$ cat config.mk
export PLATFORM = asap7
export DESIGN_NAME = sum_accumulator_flat
export DESIGN_NICKNAME = d
export VERILOG_FILES = /design/src/rtl/adder_pkg.sv /design/src/rtl/sum_accumulator_if.sv /design/src/rtl/sum_accumulator.sv /design/src/flat_wrapper.sv
export SDC_FILE = /design/constraint.sdc
export NUM_CORES = 1
export LEC_CHECK = 0
export ABC_AREA = 1
export BUFFER_PORTS_ARGS = -buffer_cell BUFx2_ASAP7_75t_R
export CAP_MARGIN = 10
export CORE_MARGIN = 2
export CORE_UTILIZATION = 25
export CORNER = WC
export CTS_BUF_LIST = BUFx4_ASAP7_75t_R BUFx8_ASAP7_75t_R BUFx16f_ASAP7_75t_R
export DETAILED_ROUTE_END_ITERATION = 7
export SLEW_MARGIN = 30
export SYNTH_ARGS = -nofsm -noshare
export SYNTH_HDL_FRONTEND = slang
export SYNTH_SLANG_ARGS = --single-unit
$ cat constraint.sdc
# times in ps, capacitances in fF
create_clock -name clk -period 410 [get_ports clk]
set_input_delay 82 -clock clk [delete_from_list [all_inputs] [get_ports clk]]
set_output_delay 82 -clock clk [all_outputs]
set_load 1 [all_outputs]
$ cat src/rtl/adder_pkg.sv
// Shared definitions for the adder lab blocks and their downstream consumers.
// Latency: n/a (types, constants and elaboration-time helpers only).
// Backpressure: n/a.
//
// Contents:
//   ADDER_IN_W / ADDER_SUM_W : operand and sum widths of the 3-bit adder
//   acc_state_t              : block accumulator state (ACCUM, DONE)
//   acc_width / cnt_width    : width helpers shared by the accumulator and its interface
package adder_pkg;

    localparam int ADDER_IN_W  = 3;
    localparam int ADDER_SUM_W = 4;

    typedef enum logic {
        ACCUM = 1'b0,
        DONE  = 1'b1
    } acc_state_t;

    // Total width for a block of n samples of in_w bits. n*(2^in_w-1) never
    // exceeds 2^(in_w+clog2(n))-1, so the accumulator cannot overflow.
    function automatic int acc_width(input int in_w, input int n);
        return in_w + $clog2(n);
    endfunction

    // Sample counter width; N=1 still needs a one-bit register to stay legal.
    function automatic int cnt_width(input int n);
        return (n <= 1) ? 1 : $clog2(n);
    endfunction

endpackage

$ cat src/rtl/sum_accumulator_if.sv
// Sample-in / result-out handshake bundle for sum_accumulator.
// Latency: n/a (wires only).
// Backpressure: valid/ready on both sides; master drives samples and out_ready.
//
// Signals:
//   in_valid/in_ready/in_sum          : sample stream into the accumulator
//   out_valid/out_ready/out_total/max : block result out of the accumulator
// IN_W and N must match the parameters of the attached sum_accumulator.
interface sum_accumulator_if
    import adder_pkg::*;
#(
    parameter int IN_W = ADDER_SUM_W,
    parameter int N    = 8
);
    localparam int OUT_W = acc_width(IN_W, N);

    logic             in_valid;
    logic             in_ready;
    logic [IN_W-1:0]  in_sum;
    logic             out_valid;
    logic             out_ready;
    logic [OUT_W-1:0] out_total;
    logic [IN_W-1:0]  out_max;

    // Producer of samples / consumer of results.
    modport master (
        output in_valid,
        output in_sum,
        output out_ready,
        input  in_ready,
        input  out_valid,
        input  out_total,
        input  out_max
    );

    // The accumulator itself.
    modport slave (
        input  in_valid,
        input  in_sum,
        input  out_ready,
        output in_ready,
        output out_valid,
        output out_total,
        output out_max
    );

endinterface

$ cat src/rtl/sum_accumulator.sv
// Accumulates blocks of N adder sums and reports each block's total and maximum.
// Latency: out_valid is registered on the edge accepting the Nth sample (visible next cycle).
// Backpressure: in_ready drops while a result is pending; result held until out_ready.
//
// Ports:
//   clk    : rising-edge clock
//   rst_n  : asynchronous active-low reset
//   clr    : synchronous clear, beats every other event in the same cycle
//   bus    : sum_accumulator_if.slave (sample input + result output handshakes)
// Parameters: IN_W sample width, N samples per block (1..256).
module sum_accumulator
    import adder_pkg::*;
#(
    parameter int IN_W = ADDER_SUM_W,
    parameter int N    = 8
) (
    input  logic             clk,
    input  logic             rst_n,
    input  logic             clr,
    sum_accumulator_if.slave bus
);

    localparam int OUT_W = acc_width(IN_W, N);
    localparam int CNT_W = cnt_width(N);
    localparam logic [CNT_W-1:0] LAST = CNT_W'(N - 1);

    acc_state_t       state_q, state_d;
    logic [OUT_W-1:0] acc_q, acc_d;
    logic [IN_W-1:0]  max_q, max_d;
    logic [CNT_W-1:0] cnt_q, cnt_d;
    logic             ovld_q, ovld_d;
    logic [OUT_W-1:0] total_q, total_d;
    logic [IN_W-1:0]  omax_q, omax_d;

    logic             accept;
    logic [OUT_W-1:0] acc_sum;
    logic [IN_W-1:0]  max_new;

    // Pure decode: clr blocks acceptance in the same cycle it is asserted.
    assign bus.in_ready = (state_q == ACCUM) && !clr;
    assign accept       = bus.in_valid && bus.in_ready;

    // Running totals including the sample on the bus this cycle.
    assign acc_sum = acc_q + OUT_W'(bus.in_sum);
    assign max_new = (bus.in_sum > max_q) ? bus.in_sum : max_q;

    assign bus.out_valid = ovld_q;
    assign bus.out_total = total_q;
    assign bus.out_max   = omax_q;

    always_comb begin
        state_d = state_q;
        acc_d   = acc_q;
        max_d   = max_q;
        cnt_d   = cnt_q;
        ovld_d  = ovld_q;
        total_d = total_q;
        omax_d  = omax_q;

        if (clr) begin
            // Result registers keep stale data; out_valid low makes them meaningless.
            state_d = ACCUM;
            acc_d   = '0;
            max_d   = '0;
            cnt_d   = '0;
            ovld_d  = 1'b0;
        end else begin
            unique case (state_q)
                ACCUM: begin
                    if (accept) begin
                        if (cnt_q == LAST) begin
                            // Last sample goes straight into the result so the
                            // block total is available without an extra cycle.
                            total_d = acc_sum;
                            omax_d  = max_new;
                            ovld_d  = 1'b1;
                            state_d = DONE;
                            acc_d   = '0;
                            max_d   = '0;
                            cnt_d   = '0;
                        end else begin
                            acc_d = acc_sum;
                            max_d = max_new;
                            cnt_d = cnt_q + CNT_W'(1);
                        end
                    end
                end
                DONE: begin
                    if (ovld_q && bus.out_ready) begin
                        ovld_d  = 1'b0;
                        state_d = ACCUM;
                    end
                end
                default: begin
                    state_d = ACCUM;
                end
            endcase
        end
    end

    always_ff @(posedge clk or negedge rst_n) begin
        if (!rst_n) begin
            state_q <= ACCUM;
            acc_q   <= '0;
            max_q   <= '0;
            cnt_q   <= '0;
            ovld_q  <= 1'b0;
            total_q <= '0;
            omax_q  <= '0;
        end else begin
            state_q <= state_d;
            acc_q   <= acc_d;
            max_q   <= max_d;
            cnt_q   <= cnt_d;
            ovld_q  <= ovld_d;
            total_q <= total_d;
            omax_q  <= omax_d;
        end
    end

endmodule

$ cat src/flat_wrapper.sv
// flat-port wrapper written by rule: the top's interface ports become plain ports
module sum_accumulator_flat import adder_pkg::*;
#(
    parameter int IN_W = ADDER_SUM_W,
    parameter int N    = 8
)
  (clk, rst_n, clr, bus_in_valid, bus_in_sum, bus_out_ready, bus_in_ready, bus_out_valid, bus_out_total, bus_out_max);
  sum_accumulator_if #(.IN_W(IN_W), .N(N)) bus_i ();
  input  logic clk;
  input  logic rst_n;
  input  logic clr;
  input wire logic [$bits(bus_i.in_valid)-1:0] bus_in_valid;
  input wire logic [$bits(bus_i.in_sum)-1:0] bus_in_sum;
  input wire logic [$bits(bus_i.out_ready)-1:0] bus_out_ready;
  output wire logic [$bits(bus_i.in_ready)-1:0] bus_in_ready;
  output wire logic [$bits(bus_i.out_valid)-1:0] bus_out_valid;
  output wire logic [$bits(bus_i.out_total)-1:0] bus_out_total;
  output wire logic [$bits(bus_i.out_max)-1:0] bus_out_max;
  assign bus_i.in_valid = bus_in_valid;
  assign bus_i.in_sum = bus_in_sum;
  assign bus_i.out_ready = bus_out_ready;
  assign bus_in_ready = bus_i.in_ready;
  assign bus_out_valid = bus_i.out_valid;
  assign bus_out_total = bus_i.out_total;
  assign bus_out_max = bus_i.out_max;
  sum_accumulator #(.IN_W(IN_W), .N(N)) u_core (.clk(clk), .rst_n(rst_n), .clr(clr), .bus(bus_i));
endmodule
==> run metrics, run 1 <==
outcome complete, no violations; Placed Area about 28 um^2; chip width ~14 um; footprint of the multi-input gates about 11 um^2; critical path type flop to flop; filler instances roughly 450; height of the die between 10 and 15 um; count of hold-fix buffers inserted at cts 0; # setup viols final 0; number of gates resized after CTS 0; cell chosen for the clock root BUFx4_ASAP7_75t_R; number of detailed-routing iterations run before antenna repair 4; required arrival time at the worst endpoint roughly 460 ps; count of pins over their slew limit 0; area added between synthesis and finish 21.08%; maximum achievable frequency around 2.7 GHz; Final Critical Period ~370 ps; hold slack approximately 26 ps; Pleak 0.2855 uW; # H-tree levels 1; kind of end point of the critical path flop; gpl congestion 0.5656; worst min path class input port to async pin; number of setup buffers added after CTS 0; sequential-to-total area share from yosys stat approximately 43%; flip-flop and latch count after synthesis 27; number of vias per cell about 5.5; placed wire-length estimate after detailed placement ~360 um; number of nets in the final layout around 230; Least-Margin Pin Slew 186.0 ps; number of library cell types mapped by synthesis 29; minimum setup slack among reg-to-reg paths 36 ps; drt total wl approximately 470 um; number of primary I/O pins 22; worst max-slew margin expressed relative to the limit between 40% and 50%; maximum number of pins on one net before global-route repair 28; post-DR wirelength/cell about 1.6 um; Max Fanout on Critical Path 2; maxcap violations 0; Mapped Avg Cell Area around 0.14 um^2; number of nets with antenna violations after routing 0; finished layout cell area around 29 um^2; share of Yosys cell area claimed by the top area cell type roughly 43%; diode insertion count for antenna repair 0; clock transition at the register clock pins on the worst setup and hold paths after CTS 43 ps; number of input and output port buffers inserted 21; worst clock skew 5.150 ps; CTS tree built; first-pass GRT wire length approximately 760 um; most used standard cells in the synthesized netlist INVx1_ASAP7_75t_R, DFFASRHQNx1_ASAP7_75t_R, NOR2x1_ASAP7_75t_R; Longest Clk Path Bufs 2; vias after detailed routing 1590; setup repair after global routing missed its margin false; Post-synth top flop DFFASRHQNx1_ASAP7_75t_R; area taken by flip-flops and latches slightly above 10 um^2; share of the clock period used by the worst path between 90% and 100%; global-route congestion overflow total 0; clock sink count 27; proportion of layout cells with a drive suffix above 1 approximately 27%; FFs w/ async S/R, synth 100.0%; number of core rows 35; total power divided by cell area ~3400 mW/mm^2; combined global-route utilization of all metal layers under 10%; initial standard-cell utilization of the core around 26%; TritonCTS Buffers 3; DRC Markers 0; data arrival time at the worst-slack endpoint around 430 ps; placeable core area slightly above 90 um^2; synthesized netlist cell count around 170; die area 188.4 um^2; Yosys top cell by area DFFASRHQNx1_ASAP7_75t_R; clock insertion delay at the later pin of the skew report roughly 80 ps; setup slack after layout between 30 and 40 ps; Post-Synthesis Cell Area ~24 um^2; Total Neg Setup Slack 0 ps; crit start category flop; final hold violations 0; dominant cell by count in the synthesized netlist INVx1_ASAP7_75t_R; worst slack after detailed placement about 13 ps; Max rail drop VDD 0.9585 mV; DRT iter0 DRCs 30; warning count from the yosys run 1; synth top area cells DFFASRHQNx1_ASAP7_75t_R, AOI21x1_ASAP7_75t_R, INVx1_ASAP7_75t_R; via count of the first global-routing pass between 1500 and 2000
-- path summary, 6_finish.rpt --
kind / start / to / cells after the start
max in group asynchronous: rst_n / u_core.acc_q[4] / 1
hold / removal: rst_n / u_core.max_q[0] / 1
min in group clk: bus_in_valid / u_core.cnt_q[1] / 2
hold reg to reg: u_core.bus.out_max[0] / u_core.bus.out_max[0] / 2
setup / recovery: u_core.acc_q[1] / u_core.acc_q[5] / 8
setup reg to reg: u_core.acc_q[1] / u_core.acc_q[5] / 8
-- power breakdown --
| part | total [uW] | internal [uW] | switching, uW | leakage (uW) |
|---|---|---|---|---|
| registers | 43.4 | 41.7 | 1.59 | 0.0590 |
| clock network | 32.1 | 13.8 | 18.3 | 0.00660 |
| logic | 20.7 | 7.47 | 13.1 | 0.220 |
-- area by class of cell --
type                    count  share of cell area [%]
multi-input cells         100                   38.85
flip-flops and latches     27                   35.74
well taps                  70                   7.128
repair buffers             26                   6.670
inverters                  37                   6.059
tie cells                  27                   4.124
clock buffers               4                   1.426
-- layout by cell type (no fill, tap or decap), drive strengths merged, types with 3 or more instances in the layout --
| cell type | n |
|---|---|
| OAI22 | 4 |
| INV | 37 |
| NAND2 | 11 |
| OR3 | 4 |
| TIEHI | 27 |
| NOR2 | 15 |
| AND3 | 6 |
| BUF | 30 |
| OAI21 | 12 |
| AND2 | 10 |
| AOI21 | 13 |
| AOI22 | 4 |
| AO21 | 7 |
| XOR2 | 3 |
| DFFASRHQN | 27 |
-- critical path, stage by stage (launching register included) --
cell and delay (ps):
DFFASRHQNx1_ASAP7_75t_R 104, INVx1_ASAP7_75t_R 36, FAx1_ASAP7_75t_R 42, BUFx2_ASAP7_75t_R 43, AOI21x1_ASAP7_75t_R 27, OAI21x1_ASAP7_75t_R 25
OAI21x1_ASAP7_75t_R 23, NAND2x1_ASAP7_75t_R 27, OAI21x1_ASAP7_75t_R 20
-- registers in the layout, indices dropped and copies added, names as in the netlist --
register,flops
u_core.bus.out_total,7
u_core.cnt_q,3
u_core.acc_q,7
u_core.max_q,4
u_core.bus.out_valid,1
u_core.state_q,1
u_core.bus.out_max,4
-- kinds of logic (layout without fill, tap and decap cells) --
logic type	after synthesis	count (layout)	share of synthesized area, %
other cells	1	27	0.1850
compound gates	47	47	23.61
flops	27	27	43.28
xor+xnor	5	5	3.391
fa+ha+maj	1	1	0.8631
buf+inv	41	67	9.494
simple gates	47	47	19.17
-- per-layer routing --
metal / vias to the layer above / track usage (%) / routed length, um
M7: - / 0 / 0
M6: 0 / 0 / 0
M5: 0 / 0.6956 / 10
M4: 14 / 1.071 / 28
M3: 71 / 6.273 / 232
M2: 893 / 6.709 / 193
M1: 612 / - / -
-- stage by stage --
stage	total power [uW]	std cells	utilization [%]
floorplan	60.48	195	-
global placement	65.49	287	30.90
CTS	97.49	291	31.35
detailed placement	65.57	287	30.90
finish	96.28	291	31.35
global route	100.1	291	31.35
No activity file was read; power rests on OpenSTA's default activity.
==> run 2: changes to the inputs <==
- ABC_AREA: 1 -> unset
==> run metrics, run 2 <==
outcome finished with violations; violated checks setup timing; final hold violations 0; dominant cell by count in the synthesized netlist DFFASRHQNx1_ASAP7_75t_R; total M3 wirelength after detailed routing around 240 um; Switching Share a little over a third; Yosys top cell by area DFFASRHQNx1_ASAP7_75t_R; height of the die 13.87 um; xor and xnor fraction of the mapped netlist area around 4.6%; Adder-Cell Fraction of Synth Area about 2.5%; finished layout cell area around 30 um^2; worst max-slew margin expressed relative to the limit between 40% and 50%; worst slack after detailed placement -48.18 ps; most used standard cells in the synthesized netlist DFFASRHQNx1_ASAP7_75t_R, INVx1_ASAP7_75t_R, AO21x1_ASAP7_75t_R; critical path type flop to flop; worst clock skew between 4 and 5 ps; sequential-to-total area share from yosys stat between 40% and 50%; DRC Markers 0; number of detailed-routing iterations run before antenna repair 4; synthesized netlist cell count between 150 and 200; number of nets in the final layout between 200 and 250; diode insertion count for antenna repair 0; die area between 150 and 200 um^2; maximum number of pins on one net before global-route repair 28; RR Startpoint u_core.acc_q[0]; proportion of power drawn by the clock network between 20% and 30%; Final Critical Period 442.4 ps; combined global-route utilization of all metal layers under 10%; placed wire-length estimate after detailed placement between 300 and 400 um; global-route congestion overflow total 0; crit start category flop; Post-synth top flop DFFASRHQNx1_ASAP7_75t_R; Max Fanout on Critical Path 6; FFs w/ async S/R, synth between 90% and 100%; DRT iter0 DRCs between 50 and 60; data arrival time at the worst-slack endpoint slightly above 500 ps; wire length the detailed router placed on M2 approximately 210 um; kind of end point of the critical path flop; sw power slightly above 40 uW; number of core rows 35; warning count from the yosys run 1; gpl congestion 0.5241; reg2reg path depth 7; Largest stage delay, worst path around 100 ps; number of library cell types mapped by synthesis 33; Least-Margin Pin Slew 190.4 ps; number of input and output port buffers inserted 21; required arrival time at the worst endpoint 486 ps; CTS tree built; post-DR wirelength/cell ~1.6 um; placeable core area roughly 90 um^2; chip width between 10 and 15 um; Max rail drop VDD ~1.6 mV; Logic pwr share between 20% and 30%; maxcap violations 0; M4 WL roughly 31 um; via count of the first global-routing pass 1523; most frequent cells in the layout BUFx2_ASAP7_75t_R, DFFASRHQNx1_ASAP7_75t_R, TIEHIx1_ASAP7_75t_R; count of pins over their slew limit 0; r2r endpoint u_core.bus.out_total[6]; area added between synthesis and finish 21.78%; Longest Clk Path Bufs 2; most common library cell in the layout ignoring fill and taps BUFx2_ASAP7_75t_R; dominant combinational cell family by area after synthesis compound AO/OA/AOI/OAI gates; CP max stage cell DFFASRHQNx1_ASAP7_75t_R; Pleak about 0.30 uW; setup slack after layout -32.45 ps; flip-flop and latch count after synthesis 27; number of vias per cell around 5.7; count of hold-fix buffers inserted at cts 0; number of primary I/O pins 22; cell internal pwr around 77 uW; share of Yosys cell area claimed by the top area cell type around 42%; worst min path class input port to async pin; minimum setup slack among reg-to-reg paths -32 ps; initial standard-cell utilization of the core about a quarter; # H-tree levels 1; total power divided by cell area 3997 mW/mm^2; simple-gate share of the synthesized area roughly 15%; vias after detailed routing 1729; synth top area cells DFFASRHQNx1_ASAP7_75t_R, AO21x1_ASAP7_75t_R, INVx1_ASAP7_75t_R; clock transition at the register clock pins on the worst setup and hold paths after CTS approximately 43 ps; Mapped Avg Cell Area roughly 0.14 um^2; cell chosen for the clock root BUFx4_ASAP7_75t_R; clock sink count 27; clock insertion delay at the later pin of the skew report 79 ps; register share of total power roughly 43%; number of nets with antenna violations after routing 0; share of the clock period used by the worst path 107.9%; compound-gate portion of the synthesized area a little under a quarter; Post-Synthesis Cell Area roughly 24 um^2; proportion of layout cells with a drive suffix above 1 37.66%; maximum achievable frequency 2.260 GHz; filler instances between 400 and 500; setup repair after global routing missed its margin true; drt total wl 487 um; # setup viols final 7; Placed Area about 29 um^2; TritonCTS Buffers 3; list of cells traversed by the critical path INVx1 -> AND2x2 -> FAx1 -> OA22x2 -> AO221x2 -> OR4x1 -> OA211x2; first-pass GRT wire length between 700 and 800 um
[run 2: power groups by stage]
stage	clock network, uW	registers (uW)	logic, uW
after floorplan	0	50.8	29.1
after global routing	35.5	51.4	37.3
after detailed placement	0	52.1	34.4
final	32.5	50.9	35.2
after global placement	0	52.1	34.1
after CTS	33.5	50.9	34.9
[run 2: repair_timing]
| item | 4_1_cts | 5_1_grt |
|---|---|---|
| endpoints found under the setup margin | 6 | 6 |
| pin swaps | 2 | 2 |
| setup buffers | 2 | 2 |
| gates resized for setup | 1 | 0 |
[run 2: worst max path at each step]
stage	startpoint	end	slack, ps	cells after the start
floorplan	u_core.acc_q[0]	u_core.bus.out_total[6]	-77	9
global placement	bus_in_sum[0]	u_core.acc_q[6]	-42	8
detailed placement	bus_in_sum[0]	u_core.acc_q[6]	-48	8
CTS	u_core.acc_q[0]	u_core.bus.out_total[6]	-34	7
global route	u_core.acc_q[0]	u_core.acc_q[5]	-45	8
finish	u_core.acc_q[0]	u_core.bus.out_total[6]	-32	7
[run 2: cells by family after synthesis]
| logic type | count (synthesis) |
|---|---|
| simple gates | 40 |
| other cells | 1 |
| flops | 27 |
| fa+ha+maj | 4 |
| compound gates | 50 |
| xor+xnor | 7 |
| buf+inv | 43 |
[run 2: critical path, delay by kind of cell (launching register included)]
family / cells / cell delay, ps
AOI/OAI and AO/OA: 3 / 172
DFF: 1 / 99
adders and majority gates: 1 / 46
buffers and inverters: 1 / 24
and+or+nand+nor: 2 / 97
[run 2: through the flow]
| stage | hold WS [ps] | TNS (ps) | std cells | util [%] | power [uW] |
|---|---|---|---|---|---|
| 6_report | 28.07 | -159.9 | 301 | 32.12 | 118.6 |
| 3_5_place_dp | 84.96 | -158.5 | 293 | 31.33 | 86.49 |
| 5_1_grt | 34.14 | -250.5 | 301 | 32.12 | 124.1 |
| 3_3_place_gp | 83.78 | -133.0 | 293 | 31.33 | 86.17 |
| 2_1_floorplan | 53.75 | -188.5 | 198 | - | 79.88 |
| 4_1_cts | 34.44 | -124.3 | 299 | 31.97 | 119.3 |
[run 2: metal layers]
metal  up-vias  share of wire [%]  global-route usage, %
M1         663                  -                      -
M2         985                 43                  6.836
M3          68                 48                  6.159
M4          13                6.4                  1.219
M5           0                2.5                 0.4779
M6           0                  0                      0
M7           -                  0                      0
[run 2: final cells by class]
cell class	instances	area, um^2	share of cell area [%]
Clock buffer	4	0.4082	1.376
Tap cell	70	2.041	6.880
Multi-Input combinational cell	101	11.24	37.89
Sequential cell	27	10.24	34.50
Timing Repair Buffer	46	3.383	11.40
Tie cell	27	1.181	3.980
Inverter	26	1.181	3.980
==> run 3: changes to the inputs <==
- CORE_UTILIZATION: 25 -> 58
- PLACE_DENSITY: unset -> 0.81
==> run metrics, run 3 (synthesized netlist as in run 2, its figures left out) <==
critical path type flop to flop; drt total wl ~460 um; number of primary I/O pins 22; Logic pwr share 31.0%; end point of the critical path u_core.bus.out_total[6]; worst slack after detailed placement -38.57 ps; list of cells traversed by the critical path INVx1 -> AND2x2 -> FAx1 -> OA22x2 -> AO221x2 -> BUFx3 -> OAI21x1 -> OA211x2; Longest Clk Path Bufs 2; r2r endpoint u_core.bus.out_total[6]; count of hold-fix buffers inserted at cts 0; violated checks setup timing; clock transition at the register clock pins on the worst setup and hold paths after CTS about 43 ps; worst clock skew 5.794 ps; TritonCTS Buffers 3; combined global-route utilization of all metal layers around 5.1%; placeable core area about 40 um^2; height of the die about 10 um; worst max-slew margin expressed relative to the limit between 40% and 50%; final core utilization between 70% and 80%; area added between synthesis and finish 19.87%; RR Startpoint u_core.acc_q[0]; Pleak around 0.3 uW; total power after layout 118.5 uW; gpl congestion between 0.5 and 0.6; clock insertion delay at the later pin of the skew report between 70 and 80 ps; share of the clock period used by the worst path 108.1%; data arrival time at the worst-slack endpoint 497 ps; required arrival time at the worst endpoint around 460 ps; Final Critical Period 443.0 ps; # setup viols final 8; CP max stage cell DFFASRHQNx1_ASAP7_75t_R; die area about 110 um^2; post-DR wirelength/cell 1.650 um; number of nets with antenna violations after routing 0; DRC Markers 0; global-route congestion overflow total 0; maximum number of pins on one net before global-route repair 28; DRT iter0 DRCs a little under 80; crit start category flop; diode insertion count for antenna repair 0; proportion of layout cells with a drive suffix above 1 38.46%; setup slack after layout -33.04 ps; Max rail drop VDD 1.918 mV; # H-tree levels 1; via count of the first global-routing pass 1656; sw power approximately 41 uW; cell internal pwr about 77 uW; number of nets in the final layout between 200 and 250; worst min path class input port to async pin; chip width 10.48 um; number of input and output port buffers inserted 21; Largest stage delay, worst path about 100 ps; number of core rows 23; register share of total power 42.5%; Switching Share between 30% and 40%; total power divided by cell area slightly above 4000 mW/mm^2; CTS tree built; reg2reg path depth 8; first-pass GRT wire length around 750 um; clock sink count 27; proportion of power drawn by the clock network 26.5%; final hold violations 0; placed wire-length estimate after detailed placement between 300 and 400 um; critical path launch point u_core.acc_q[0]; outcome finished with violations; minimum setup slack among reg-to-reg paths -33 ps; initial standard-cell utilization of the core between 60% and 70%; Max Fanout on Critical Path 7; maxcap violations 0; vias after detailed routing 1771; most frequent cells in the layout BUFx2_ASAP7_75t_R, DFFASRHQNx1_ASAP7_75t_R, TIEHIx1_ASAP7_75t_R; number of vias per cell between 6 and 7; cell chosen for the clock root BUFx4_ASAP7_75t_R; count of pins over their slew limit 0; number of detailed-routing iterations run before antenna repair 2; most common library cell in the layout ignoring fill and taps BUFx2_ASAP7_75t_R; Least-Margin Pin Slew approximately 180 ps; kind of end point of the critical path flop; setup repair after global routing missed its margin true; maximum achievable frequency 2.257 GHz
-- run 3: worst max-delay path, delay by kind of cell, from the launching register on --
| kind | cells | cell delay [ps] |
|---|---|---|
| AOI/OAI and AO/OA | 4 | 177 |
| DFF | 1 | 99 |
| buffers and inverters | 2 | 63 |
| adders and majority gates | 1 | 42 |
| and+or+nand+nor | 1 | 37 |
-- run 3: through the flow --
step,instance area [um^2],setup TNS (ps),hold WS [ps],cells
3_3_place_gp,28.47,-123.6,82.76,272
4_1_cts,29.06,-131.3,29.26,278
5_1_grt,29.20,-249.2,30.51,280
3_5_place_dp,28.47,-163.4,83.99,272
6_report,29.20,-162.5,26.30,280
2_1_floorplan,25.50,-188.5,53.75,198
-- run 3: final cells by class --
type	instances	area (um^2)
Inverter	26	1.181
Multi-Input combinational cell	101	11.24
Tap cell	46	1.341
Clock buffer	4	0.4082
Fill cell	205	10.70
Sequential cell	27	10.24
Tie cell	27	1.181
Timing Repair Buffer	49	3.616
-- run 3: how the worst min path moves through the flow --
stage               cells past startpoint                       to
global route                            1  u_core.bus.out_total[6]
global placement                        1    u_core.bus.out_max[0]
CTS                                     1          u_core.acc_q[5]
floorplan                               0          u_core.acc_q[0]
detailed placement                      1    u_core.bus.out_max[0]
finish                                  1          u_core.acc_q[5]
-- run 3: metal layers --
metal  GRT usage [%]  vias up  wire length [um]
M1                 -      670                 -
M2             10.20      986               158
M3             11.24      100               251
M4             1.458       15                38
M5             1.425        0                14
M6                 0        0                 0
M7                 0        -                 0
-- run 3: power groups by stage --
| stage | registers [uW] | clock network (uW) | logic [uW] |
|---|---|---|---|
| global route | 50.7 | 33.7 | 38.3 |
| finish | 50.3 | 31.4 | 36.7 |
| CTS | 50.4 | 31.7 | 36.2 |
| floorplan | 50.8 | 0 | 29.1 |
| detailed placement | 51.7 | 0 | 35.6 |
| global placement | 51.4 | 0 | 34.9 |
-- run 3: repair_timing --
action                     in CTS  in global routing
pin swaps                       3                  2
cloned                          0                  0
setup buffers                   2                  2
gates resized for setup         2                  0
setup endpoints to repair       6                  8
